$ cat config.mk
export PLATFORM = ihp-sg13g2
export DESIGN_NAME = motoro301_cmd_rx
export DESIGN_NICKNAME = d
export VERILOG_FILES = /design/src/rtl/motoro301_pkg.sv /design/src/rtl/uart_rx_core.sv /design/src/rtl/motoro301_cmd_rx.sv
export SDC_FILE = /design/constraint.sdc
export NUM_CORES = 1
export LEC_CHECK = 0
export BUFFER_PORTS_ARGS = -buffer_cell sg13g2_buf_2
export CORE_UTILIZATION = 60
export CTS_CLUSTER_DIAMETER = 120
export CTS_CLUSTER_SIZE = 8
export DETAILED_ROUTE_END_ITERATION = 10
export PLACE_DENSITY = 0.83
export SYNTH_ARGS = -nofsm -noshare
export SYNTH_HDL_FRONTEND = slang
export SYNTH_HIERARCHICAL = 1
export SYNTH_SLANG_ARGS = --single-unit
export TNS_END_PERCENT = 10
$ cat constraint.sdc
create_clock -name clk50mhz -period 2.7 [get_ports clk50mhz]
set_clock_uncertainty 0.1 [all_clocks]
set_input_delay 0.405 -clock clk50mhz [delete_from_list [all_inputs] [get_ports clk50mhz]]
set_output_delay 0.405 -clock clk50mhz [all_outputs]
set_load 0.005 [all_outputs]
$ cat src/rtl/motoro301_pkg.sv
// Shared definitions for the motoro301 serial command receiver.
//   - ASCII command byte codes recognised by the decoder
//   - receive FSM state encoding
//   - bit-period divider computation
package motoro301_pkg;

  localparam logic [7:0] CMD_START = 8'h53;  // 'S'
  localparam logic [7:0] CMD_STOP  = 8'h50;  // 'P'
  localparam logic [7:0] CMD_FSTOP = 8'h58;  // 'X'
  localparam logic [7:0] CMD_CLR   = 8'h43;  // 'C'
  localparam logic [7:0] CMD_INV   = 8'h52;  // 'R'
  localparam logic [7:0] CMD_INC   = 8'h2B;  // '+'
  localparam logic [7:0] CMD_DEC   = 8'h2D;  // '-'

  typedef enum logic [2:0] {
    StIdle,
    StStart,
    StData,
    StStop,
    StBreak
  } rx_state_e;

  // Clocks per bit, truncated.
  function automatic int unsigned calc_div(input int unsigned clk_hz, input int unsigned baud);
    return clk_hz / baud;
  endfunction

endpackage

$ cat src/rtl/uart_rx_core.sv
// 8N1 UART receiver core.
//   clk_i        system clock
//   rst_ni       asynchronous active-low reset
//   rx_i         asynchronous serial input, idle high
//   rx_byte_o    last correctly framed byte
//   rx_valid_o   one-cycle strobe, rx_byte_o is new
//   frame_err_o  one-cycle strobe, stop bit sampled low
// Div is the bit period in clocks and must be at least 2.
module uart_rx_core
  import motoro301_pkg::*;
#(
  parameter int unsigned Div = 434
) (
  input  logic       clk_i,
  input  logic       rst_ni,
  input  logic       rx_i,
  output logic [7:0] rx_byte_o,
  output logic       rx_valid_o,
  output logic       frame_err_o
);

  localparam int unsigned CntW = (Div > 2) ? $clog2(Div) : 1;
  // Counter runs N-1 .. 0, so a load of N-1 spans N clocks.
  localparam logic [CntW-1:0] DivFull = CntW'(Div - 1);
  localparam logic [CntW-1:0] DivHalf = CntW'(Div / 2 - 1);

  logic            rx_meta_q, rx_sync_q;
  logic            rxs;
  rx_state_e       state_q, state_d;
  logic [CntW-1:0] cnt_q, cnt_d;
  logic [2:0]      bit_idx_q, bit_idx_d;
  logic [7:0]      shift_q, shift_d;
  logic [7:0]      rx_byte_q, rx_byte_d;
  logic            rx_valid_q, rx_valid_d;
  logic            frame_err_q, frame_err_d;
  logic            tc;

  assign rxs = rx_sync_q;
  assign tc  = (cnt_q == '0);

  // Two-flop synchroniser, reset to the idle-high line level.
  always_ff @(posedge clk_i or negedge rst_ni) begin
    if (!rst_ni) begin
      rx_meta_q <= 1'b1;
      rx_sync_q <= 1'b1;
    end else begin
      rx_meta_q <= rx_i;
      rx_sync_q <= rx_meta_q;
    end
  end

  // State register.
  always_ff @(posedge clk_i or negedge rst_ni) begin
    if (!rst_ni) begin
      state_q <= StIdle;
    end else begin
      state_q <= state_d;
    end
  end

  // Next-state logic.
  always_comb begin
    state_d = state_q;
    unique case (state_q)
      StIdle:  if (!rxs) state_d = StStart;
      StStart: if (tc) state_d = rxs ? StIdle : StData;
      StData:  if (tc && (bit_idx_q == 3'd7)) state_d = StStop;
      // Leaving at mid-stop-bit lets a back-to-back start edge be caught.
      StStop:  if (tc) state_d = rxs ? StIdle : StBreak;
      StBreak: if (rxs) state_d = StIdle;
      default: state_d = StIdle;
    endcase
  end

  // Datapath / output logic.
  always_comb begin
    cnt_d       = tc ? cnt_q : cnt_q - 1'b1;
    bit_idx_d   = bit_idx_q;
    shift_d     = shift_q;
    rx_byte_d   = rx_byte_q;
    rx_valid_d  = 1'b0;
    frame_err_d = 1'b0;
    unique case (state_q)
      StIdle: begin
        if (!rxs) cnt_d = DivHalf;
      end
      StStart: begin
        if (tc && !rxs) begin
          cnt_d     = DivFull;
          bit_idx_d = 3'd0;
        end
      end
      StData: begin
        if (tc) begin
          shift_d   = {rxs, shift_q[7:1]};
          bit_idx_d = bit_idx_q + 3'd1;
          cnt_d     = DivFull;
        end
      end
      StStop: begin
        if (tc) begin
          if (rxs) begin
            rx_byte_d  = shift_q;
            rx_valid_d = 1'b1;
          end else begin
            frame_err_d = 1'b1;
          end
        end
      end
      StBreak: ;
      default: ;
    endcase
  end

  always_ff @(posedge clk_i or negedge rst_ni) begin
    if (!rst_ni) begin
      cnt_q       <= '0;
      bit_idx_q   <= 3'd0;
      shift_q     <= 8'h00;
      rx_byte_q   <= 8'h00;
      rx_valid_q  <= 1'b0;
      frame_err_q <= 1'b0;
    end else begin
      cnt_q       <= cnt_d;
      bit_idx_q   <= bit_idx_d;
      shift_q     <= shift_d;
      rx_byte_q   <= rx_byte_d;
      rx_valid_q  <= rx_valid_d;
      frame_err_q <= frame_err_d;
    end
  end

  assign rx_byte_o   = rx_byte_q;
  assign rx_valid_o  = rx_valid_q;
  assign frame_err_o = frame_err_q;

endmodule

$ cat src/rtl/motoro301_cmd_rx.sv
// UART command receiver for the motoro301 motor top.
//   clk50mhz     system clock
//   nReset       asynchronous active-low reset
//   uRx          serial input, 8N1, idle high
//   m3start      run request level
//   m3forceStop  force-stop level
//   m3invRotate  rotation direction level
//   m3freqINC    frequency-increment pulse, PULSE_CYC clocks
//   m3freqDEC    frequency-decrement pulse, PULSE_CYC clocks
//   rxByte       last received byte
//   rxValid      one-cycle strobe, rxByte is new
//   frameErr     one-cycle strobe on a low stop bit
//   cmdCnt       recognised command count, wraps
module motoro301_cmd_rx
  import motoro301_pkg::*;
#(
  parameter int unsigned CLK_HZ    = 50_000_000,
  parameter int unsigned BAUD      = 115200,
  parameter int unsigned PULSE_CYC = 1_000_000
) (
  input  logic       clk50mhz,
  input  logic       nReset,
  input  logic       uRx,
  output logic       m3start,
  output logic       m3forceStop,
  output logic       m3invRotate,
  output logic       m3freqINC,
  output logic       m3freqDEC,
  output logic [7:0] rxByte,
  output logic       rxValid,
  output logic       frameErr,
  output logic [7:0] cmdCnt
);

  localparam int unsigned Div    = calc_div(CLK_HZ, BAUD);
  localparam int unsigned PulseW = (PULSE_CYC > 2) ? $clog2(PULSE_CYC) : 1;
  // Counter runs PULSE_CYC-1 .. 0 while the pulse is high.
  localparam logic [PulseW-1:0] PulseLoad = PulseW'(PULSE_CYC - 1);

  logic [7:0]        rx_byte;
  logic              rx_valid;

  logic              start_q, start_d;
  logic              fstop_q, fstop_d;
  logic              inv_q, inv_d;
  logic              inc_q, inc_d;
  logic              dec_q, dec_d;
  logic [PulseW-1:0] pulse_cnt_q, pulse_cnt_d;
  logic [7:0]        cmd_cnt_q, cmd_cnt_d;
  logic              hit;

  uart_rx_core #(
    .Div (Div)
  ) u_rx (
    .clk_i       (clk50mhz),
    .rst_ni      (nReset),
    .rx_i        (uRx),
    .rx_byte_o   (rx_byte),
    .rx_valid_o  (rx_valid),
    .frame_err_o (frameErr)
  );

  always_comb begin
    start_d     = start_q;
    fstop_d     = fstop_q;
    inv_d       = inv_q;
    inc_d       = inc_q;
    dec_d       = dec_q;
    pulse_cnt_d = pulse_cnt_q;
    hit         = 1'b0;

    // Terminal count ends whichever pulse is active.
    if (pulse_cnt_q != '0) begin
      pulse_cnt_d = pulse_cnt_q - 1'b1;
    end else begin
      inc_d = 1'b0;
      dec_d = 1'b0;
    end

    if (rx_valid) begin
      case (rx_byte)
        CMD_START: begin
          if (!fstop_q) begin
            start_d = 1'b1;
            hit     = 1'b1;
          end
        end
        CMD_STOP: begin
          start_d = 1'b0;
          hit     = 1'b1;
        end
        CMD_FSTOP: begin
          fstop_d = 1'b1;
          start_d = 1'b0;
          hit     = 1'b1;
        end
        CMD_CLR: begin
          fstop_d = 1'b0;
          hit     = 1'b1;
        end
        CMD_INV: begin
          inv_d = ~inv_q;
          hit   = 1'b1;
        end
        // Loading either pulse drops the other on the same edge.
        CMD_INC: begin
          inc_d       = 1'b1;
          dec_d       = 1'b0;
          pulse_cnt_d = PulseLoad;
          hit         = 1'b1;
        end
        CMD_DEC: begin
          inc_d       = 1'b0;
          dec_d       = 1'b1;
          pulse_cnt_d = PulseLoad;
          hit         = 1'b1;
        end
        default: ;
      endcase
    end

    cmd_cnt_d = cmd_cnt_q + {7'd0, hit};
  end

  always_ff @(posedge clk50mhz or negedge nReset) begin
    if (!nReset) begin
      start_q     <= 1'b0;
      fstop_q     <= 1'b0;
      inv_q       <= 1'b0;
      inc_q       <= 1'b0;
      dec_q       <= 1'b0;
      pulse_cnt_q <= '0;
      cmd_cnt_q   <= 8'h00;
    end else begin
      start_q     <= start_d;
      fstop_q     <= fstop_d;
      inv_q       <= inv_d;
      inc_q       <= inc_d;
      dec_q       <= dec_d;
      pulse_cnt_q <= pulse_cnt_d;
      cmd_cnt_q   <= cmd_cnt_d;
    end
  end

  assign m3start     = start_q;
  assign m3forceStop = fstop_q;
  assign m3invRotate = inv_q;
  assign m3freqINC   = inc_q;
  assign m3freqDEC   = dec_q;
  assign rxByte      = rx_byte;
  assign rxValid     = rx_valid;
  assign cmdCnt      = cmd_cnt_q;

endmodule

$ cat ihp-sg13g2_excerpts/config.mk
# Excerpt of ihp-sg13g2/config.mk
# The design's config.mk overrides what is set with ?=.
export DONT_USE_CELLS += \
sg13g2_lgcp_1 \
sg13g2_sighold \
sg13g2_slgcp_1 \
sg13g2_dfrbp_2
export CORE_MARGIN ?= 17.5
export PLACE_DENSITY ?= 0.65
export MIN_ROUTING_LAYER    ?= Metal2
export MAX_ROUTING_LAYER    ?= Metal5
$ cat ihp-sg13g2_excerpts/tech.lef
# Excerpt of ihp-sg13g2/lef/sg13g2_tech.lef
LAYER Metal2
  TYPE ROUTING ;
  DIRECTION VERTICAL ;
  PITCH 0.48 ;
  WIDTH 0.20 ;
END Metal2
LAYER Metal3
  TYPE ROUTING ;
  DIRECTION HORIZONTAL ;
  PITCH 0.42 ;
  WIDTH 0.20 ;
END Metal3
LAYER Metal4
  TYPE ROUTING ;
  DIRECTION VERTICAL ;
  PITCH 0.48 ;
  WIDTH 0.20 ;
END Metal4
LAYER Metal5
  TYPE ROUTING ;
  DIRECTION HORIZONTAL ;
  PITCH 0.42 ;
  WIDTH 0.20 ;
END Metal5
# Excerpt of ihp-sg13g2/lef/sg13g2_stdcell.lef
SITE CoreSite
  CLASS CORE ;
  SIZE 0.48 BY 3.78 ;
END CoreSite
$ cat ihp-sg13g2_excerpts/setRC.tcl
# Excerpt of ihp-sg13g2/setRC.tcl
# Resistance in kohm and capacitance in pF, per um of wire. Final timing uses extracted values instead.
set_layer_rc -layer Metal2 -resistance 2.53519E-03 -capacitance 1.69121E-04
set_layer_rc -layer Metal3 -resistance 1.54329E-03 -capacitance 1.82832E-04
set_layer_rc -layer Metal4 -resistance 6.31424E-04 -capacitance 1.66454E-04
set_layer_rc -layer Metal5 -resistance 6.84051E-04 -capacitance 8.57431E-05
set_wire_rc -signal -resistance 2.07259E-03 -capacitance 1.73072E-04
set_wire_rc -clock -resistance 2.48603E-03 -capacitance 1.44812E-04
$ cat ihp-sg13g2_excerpts/cells.lib
/* Parts of the Liberty data used for synthesis and timing (excerpt, values as in the source). It
   holds, for a selection of cell families, the type with the most instances after synthesis. Some
   cells of the worst setup path after synthesis are included. Delay tables are given for some arcs
   of that path. Where several tables fit an arc's edges, the slowest sets its delay; tables that
   set no delay on this path are left out. Further tables are examples, with their first few index
   points only. Other cells, attributes and tables are omitted. */
/* ihp-sg13g2/lib/sg13g2_stdcell_typ_1p20V_25C.lib */
library (sg13g2_stdcell_typ_1p20V_25C) {
  delay_model : table_lookup;
  capacitive_load_unit (1,pf);
  leakage_power_unit : "1pW";
  time_unit : "1ns";
  voltage_unit : "1V";
  input_threshold_pct_fall : 50;
  input_threshold_pct_rise : 50;
  nom_temperature : 25;
  nom_voltage : 1.2;
  output_threshold_pct_fall : 50;
  output_threshold_pct_rise : 50;
  slew_lower_threshold_pct_fall : 20;
  slew_lower_threshold_pct_rise : 20;
  slew_upper_threshold_pct_fall : 80;
  slew_upper_threshold_pct_rise : 80;
  operating_conditions (sg13g2_stdcell_typ_1p20V_25C) {
    process : 1;
    temperature : 25;
    voltage : 1.2;
  }
  power_lut_template (POWER_7x7ds1) {
    variable_1 : input_transition_time;
    variable_2 : total_output_net_capacitance;
  }
  lu_table_template (TIMING_DELAY_7x7ds1) {
    variable_1 : input_net_transition;
    variable_2 : total_output_net_capacitance;
  }
  power_lut_template (passive_POWER_7x1ds1) {
    variable_1 : input_transition_time;
  }
  cell (sg13g2_dfrbpq_1) {
    area : 48.9888;
    cell_leakage_power : 510.516;
    pin (Q) {
      direction : "output";
      function : "IQ";
    }
    pin (CLK) {
      direction : "input";
      capacitance : 0.00276968;
      internal_power () {
        rise_power (passive_POWER_7x1ds1) {
          index_1 ("0.0186, 0.0966, 0.174");
          values ( \
            "0.0110468, 0.0106605, 0.0106869" \
          );
        }
      }
    }
    pin (D) {
      direction : "input";
      capacitance : 0.00141962;
    }
    pin (RESET_B) {
      direction : "input";
      capacitance : 0.00508666;
    }
    ff (IQ,IQN) {
      clear : "RESET_B'";
      clocked_on : "CLK";
      next_state : "D";
    }
  }
  cell (sg13g2_mux2_1) {
    area : 18.144;
    cell_leakage_power : 246.339;
    pin (X) {
      direction : "output";
      function : "(!S*A0)+(S*A1)";
      timing () {
        related_pin : "S";
        timing_sense : negative_unate;
        timing_type : combinational;
        when : "(A0 * !A1)";
        cell_fall (TIMING_DELAY_7x7ds1) {
          index_1 ("0.0186, 0.0966, 0.174, 0.3294, 0.6408, 1.263, 2.5074");
          index_2 ("0.001, 0.0234, 0.039, 0.0648, 0.108, 0.18, 0.3");
          values ( \
            "0.138607, 0.204684, 0.240811, 0.299048, 0.395457, 0.555442, 0.821987", \
            "0.171992, 0.237997, 0.274246, 0.332492, 0.428918, 0.58914, 0.855724", \
            "0.193266, 0.259153, 0.295551, 0.353757, 0.450214, 0.610351, 0.876965", \
            "0.223782, 0.289763, 0.326061, 0.384371, 0.480781, 0.640974, 0.90745", \
            "0.268417, 0.334422, 0.370815, 0.429111, 0.525507, 0.685743, 0.952196", \
            "0.330238, 0.396961, 0.433315, 0.491585, 0.588106, 0.748273, 1.01484", \
            "0.412935, 0.481315, 0.517845, 0.576458, 0.672935, 0.833431, 1.0999" \
          );
        }
      }
      internal_power () {
        related_pin : "S";
        rise_power (POWER_7x7ds1) {
          index_1 ("0.0186, 0.0966, 0.174");
          index_2 ("0.001, 0.0234, 0.039");
          values ( \
            "0.00907677, 0.00945737, 0.00948487", \
            "0.00898543, 0.00934673, 0.00940513", \
            "0.00895423, 0.00924473, 0.00930633" \
          );
        }
      }
    }
    pin (A0) {
      direction : "input";
      capacitance : 0.00278055;
    }
    pin (A1) {
      direction : "input";
      capacitance : 0.00288461;
    }
    pin (S) {
      direction : "input";
      capacitance : 0.00505031;
    }
  }
  cell (sg13g2_nand2_1) {
    area : 7.2576;
    cell_leakage_power : 81.2456;
    pin (Y) {
      direction : "output";
      function : "!(A*B)";
    }
    pin (A) {
      direction : "input";
      capacitance : 0.00288593;
    }
    pin (B) {
      direction : "input";
      capacitance : 0.00297812;
    }
  }
  cell (sg13g2_nand3_1) {
    area : 9.072;
    pin (Y) {
      direction : "output";
      function : "!(A*B*C)";
      timing () {
        related_pin : "B";
        timing_sense : negative_unate;
        timing_type : combinational;
        cell_fall (TIMING_DELAY_7x7ds1) {
          index_1 ("0.0186, 0.0966, 0.174, 0.3294, 0.6408, 1.263, 2.5074");
          index_2 ("0.001, 0.0234, 0.039, 0.0648, 0.108, 0.18, 0.3");
          values ( \
            "0.0533148, 0.188643, 0.281644, 0.435409, 0.692412, 1.12095, 1.83511", \
            "0.0793009, 0.223065, 0.316535, 0.470481, 0.727995, 1.15692, 1.87092", \
            "0.0964369, 0.254611, 0.349713, 0.504202, 0.761771, 1.19054, 1.9057", \
            "0.119542, 0.308527, 0.411013, 0.569884, 0.82877, 1.25777, 1.97299", \
            "0.151558, 0.395689, 0.514605, 0.689952, 0.960926, 1.39386, 2.10871", \
            "0.19783, 0.52577, 0.675432, 0.886294, 1.19177, 1.65365, 2.38264", \
            "0.268195, 0.709684, 0.911292, 1.18024, 1.55747, 2.09096, 2.88425" \
          );
        }
      }
    }
    pin (A) {
      direction : "input";
      capacitance : 0.00287977;
    }
    pin (B) {
      direction : "input";
      capacitance : 0.00300949;
    }
    pin (C) {
      direction : "input";
      capacitance : 0.00297917;
    }
  }
  cell (sg13g2_o21ai_1) {
    area : 9.072;
    cell_leakage_power : 126.64;
    pin (Y) {
      direction : "output";
      function : "!((A1+A2)*B1)";
    }
    pin (A1) {
      direction : "input";
      capacitance : 0.00337155;
    }
    pin (A2) {
      direction : "input";
      capacitance : 0.0033406;
    }
    pin (B1) {
      direction : "input";
      capacitance : 0.00320963;
    }
  }
  cell (sg13g2_xnor2_1) {
    area : 14.5152;
    cell_leakage_power : 194.767;
    pin (Y) {
      direction : "output";
      function : "!(A^B)";
    }
    pin (A) {
      direction : "input";
      capacitance : 0.00562179;
    }
    pin (B) {
      direction : "input";
      capacitance : 0.00508831;
    }
  }
}
Use of the excerpt's cells after synthesis
- cells by type (cell ; count ; area of all instances (um2)):
    dfrbpq_1 ; 68 ; 3331.2
    o21ai_1 ; 32 ; 290.3
    nand2_1 ; 22 ; 159.7
    mux2_1 ; 18 ; 326.6
    nand3_1 ; 18 ; 163.3
    xnor2_1 ; 15 ; 217.7
    types not in the excerpt (28) ; 127 ; 1268.1
    total ; 300 ; 5756.9

Cell delays on the worst setup path before layout
Ideal clock, no wire load.
- path kind: flip-flop to flip-flop
- clock arrival at the launching flip-flop: 0.0000 ns
- arcs (cell ; pins ; edge in and out ; input slew (ns) ; output load (pF) ; cell delay (ns)):
    dfrbpq_1 ; CLK to Q ; rise to fall ; 0.0000 ; 0.0211 ; 0.1945
    nor4_2 ; A to Y ; fall to rise ; 0.0721 ; 0.0160 ; 0.2190
    nand3_1 ; B to Y ; rise to fall ; 0.1953 ; 0.0108 ; 0.1706
    or3_1 ; C to X ; fall to fall ; 0.1300 ; 0.0136 ; 0.1938
    nor2_2 ; B to Y ; fall to rise ; 0.0669 ; 0.0051 ; 0.0578
    mux2_1 ; S to X ; rise to fall ; 0.0479 ; 0.0025 ; 0.1555
    and2_1 ; B to X ; fall to fall ; 0.0346 ; 0.0014 ; 0.0699
- arrival: 1.0611 ns
- data required time: 2.4825 ns
- path slack: 1.4214 ns

==> results.py <==
metrics = {
    "grt": {
        "grt_pass1_wl_um": 14700,
        "grt_antenna_before_repair": 0,
        "grt_usage": 0.0735,
        "grt_max_degree": 17,
        "grt_overflow": 0,
        "grt_pass1_vias": 2439,
    },
    "setup_path": {
        "r2r_slack_ps": 1160,
        "worstPathCellList": "nor4_2 > and3_2 > nand4_1 > buf_1 > mux2_1",
        "worst-endpoint-arrival_ps": 1660,
        "slowest_delay_ps": 290,
        "r2r-start": "u_rx/cnt_q[0]",
        "path_delay_family": "simple AND/OR/NAND/NOR gates",
        "worstPathMaxFanout": 8,
        "slowest_stage": "nor4_2",
        "end_kind": "flop",
        "r2r_end": "u_rx/rx_byte_o[1]",
        "ff2ff_path_depth": 5,
        "cp_num_cells": 5,
        "start_kind": "flop",
        "cp_num_buf_inv": 1,
        "worstPathRequired_ps": 2820,
        "crit_type": "flop to flop",
    },
    "routing": {
        "via_count": 2381,
        "viasPerCell": 6.58,
        "ant_nets": 0,
        "drc": 0,
        "routed_wl_um": 8840,
        "drt_iter0_drc": 165,
        "drt-pass1-iter-count": 4,
        "wl_per_cell_um": 24.4,
    },
    "clock_tree": {
        "cts_buffer_depth": 2,
        "root_buffer": "buf_4",
        "post_cts_resized": 0,
        "clk_pin_slew_ps": 30,
        "cts_sinks": 68,
        "numCtsBuffers": 17,
        "htree_levels": 4,
        "insertion_delay_ps": 330,
        "postCtsSetupBuffers": 0,
        "cts_tree": "done",
        "cts_hold_buf": 0,
    },
    "yosys": {
        "yosysTopAreaCell": "dfrbpq_1",
        "synth_top_area_share": 0.579,
        "synth.distinct_cells": 34,
        "yosys_warnings": 4,
        "syn-num-nets": 303,
        "synthTopCellsByArea": "dfrbpq_1 (58%), mux2_1 (5.7%), o21ai_1 (5.0%)",
        "synth_common_cells": "dfrbpq_1 (68), o21ai_1 (32), nand2_1 (22)",
        "syn_avg_cell_area_um2": 19.2,
        "synth_area_um2": 5760,
        "yosysMostFrequentCell": "dfrbpq_1",
        "synth_seq_cells": 68,
        "syn_inst": 300,
        "synthFlopType": "dfrbpq_1",
        "ys_seq_area_frac": 0.579,
    },
    "die": {
        "die_x_um": 133,
        "boundaryPins": 26,
        "die_h_um": 133,
        "die-area_um2": 17700,
        "core_area_um2": 9210,
        "num_tap_cells": 0,
        "rows": 25,
        "start_util": 0.625,
    },
    "min_path": {
        "holdCritPathClass": "input port to flop",
        "hold_end": "u_rx/rx_meta_q",
        "worstHoldPathCells": 2,
        "min_from": "uRx",
    },
    "place": {
        "port-buffer-count": 25,
        "placed_area_um2": 6020,
        "dp_cells": 333,
        "gp_congestion": 0.445,
        "dp_hpwl_um": 6350,
    },
    "final_layout": {
        "num_antenna_cells": 0,
        "final_cells": 362,
        "final_area_um2": 6480,
        "drive_above_1_share": 0.144,
        "utilization": 0.704,
        "area_growth_pct": 12.6,
        "nets": 355,
    },
    "timing": {
        "max_freq_mhz": 648,
        "period_share": 0.571,
        "finalSetupViolations": 0,
        "slew-limit-headroom": 0.871,
        "drv_slew": 0,
        "grt_setup_unrepaired": "no",
        "worst_slew_pin_slew_ps": 324,
        "finalCriticalPeriod_ps": 1540,
        "drv_fanout": 1,
        "tns_ps": 0,
        "hold_viol": 0,
    },
    "status": {
        "violations": "max-fanout violations",
        "status": "finished, violations left",
    },
    "power_and_ir_drop": {
        "intPower_mw": 1.98,
        "pwr-share-seq": 0.628,
        "p_clk_frac": 0.309,
        "switching_share": 0.177,
        "netSwitchingPower_mw": 0.425,
        "p_leak_nw": 215,
        "max-vdd-ir-drop_mv": 6.77,
        "comb_power_share": 0.063,
        "power_mw": 2.40,
        "p_per_area_nw_per_um2": 371,
    },
    "run": {
        "drv.max_cap_violation_count": 0,
    },
}
==> worst max-delay path by stage <==
stage                 startpoint                 to  slack (ps)
3_5_place_dp       u_rx/cnt_q[0]  u_rx/rx_byte_o[1]        1200
2_1_floorplan     pulse_cnt_q[0]    pulse_cnt_q[15]        1420
3_3_place_gp       u_rx/cnt_q[0]  u_rx/rx_byte_o[1]        1260
6_report           u_rx/cnt_q[0]  u_rx/rx_byte_o[1]        1160
5_1_grt        u_rx/rx_byte_o[0]     pulse_cnt_q[2]        1060
4_1_cts            u_rx/cnt_q[0]  u_rx/rx_byte_o[1]        1170
==> power groups by stage <==
stage	registers, mW	logic, mW	clock network [mW]
2_1_floorplan	1.51	0.110	0
3_3_place_gp	1.52	0.144	0
3_5_place_dp	1.52	0.150	0
4_1_cts	1.51	0.152	0.752
5_1_grt	1.51	0.171	0.797
6_report	1.51	0.152	0.743
==> per-layer routing <==
layer / global-route usage / wire, um
Metal2: 0.195 / 4750
Metal3: 0.108 / 3760
Metal4: 0.00214 / 331
Metal5: 0 / 0
==> state kept, by name (all words and copies together), names as in the netlist <==
name	count
m3freqDEC	1
m3forceStop	1
m3freqINC	1
u_rx/rx_meta_q	1
m3start	1
u_rx/rx_sync_q	1
cmdCnt	8
u_rx/cnt_q	9
u_rx/shift_q	8
u_rx/rx_valid_o	1
m3invRotate	1
u_rx/bit_idx_q	3
pulse_cnt_q	20
u_rx/state_q	3
u_rx/frame_err_o	1
u_rx/rx_byte_o	8
==> per-stage QoR <==
step	worst slack, ps	hold WS [ps]
after CTS	1170	67.6
after global placement	1260	84.9
after global routing	1060	59.6
final	1160	79.6
after detailed placement	1200	84.5
after floorplan	1420	83.6
==> area by class of cell <==
type	instances	area, um^2
multi-input cells	209	2270
clock buffers	17	392
flip-flops and latches	68	3330
fillers	401	2730
clock inverters	12	65.3
inverters	15	81.6
repair buffers	41	345
==> cells in the final DEF (no fill, tap or decap), drive strengths merged, types with 2 or more instances in the layout <==
| master | instances |
|---|---|
| nand2 | 24 |
| nand3b | 2 |
| xnor2 | 15 |
| nor2 | 16 |
| o21ai | 32 |
| nor3 | 6 |
| and2 | 10 |
| a21oi | 12 |
| a22oi | 4 |
| nand4 | 8 |
| a221oi | 3 |
| inv | 27 |
| dfrbpq | 68 |
| nor2b | 6 |
| xor2 | 7 |
| mux2 | 18 |
| or4 | 3 |
| buf | 58 |
| or3 | 3 |
| and3 | 3 |
| nand2b | 6 |
| nand3 | 18 |
| and4 | 3 |
| nor4 | 8 |
==> logic make-up after synthesis <==
logic type / after synthesis / share of synthesized area
and+or+nand+nor: 117 / 0.195
DFF: 68 / 0.579
AOI/OAI and AO/OA: 52 / 0.0866
buffers and inverters: 23 / 0.0277
xor gates and xnor gates: 22 / 0.0555
muxes: 18 / 0.0567
(Power assumes the default switching activity.)
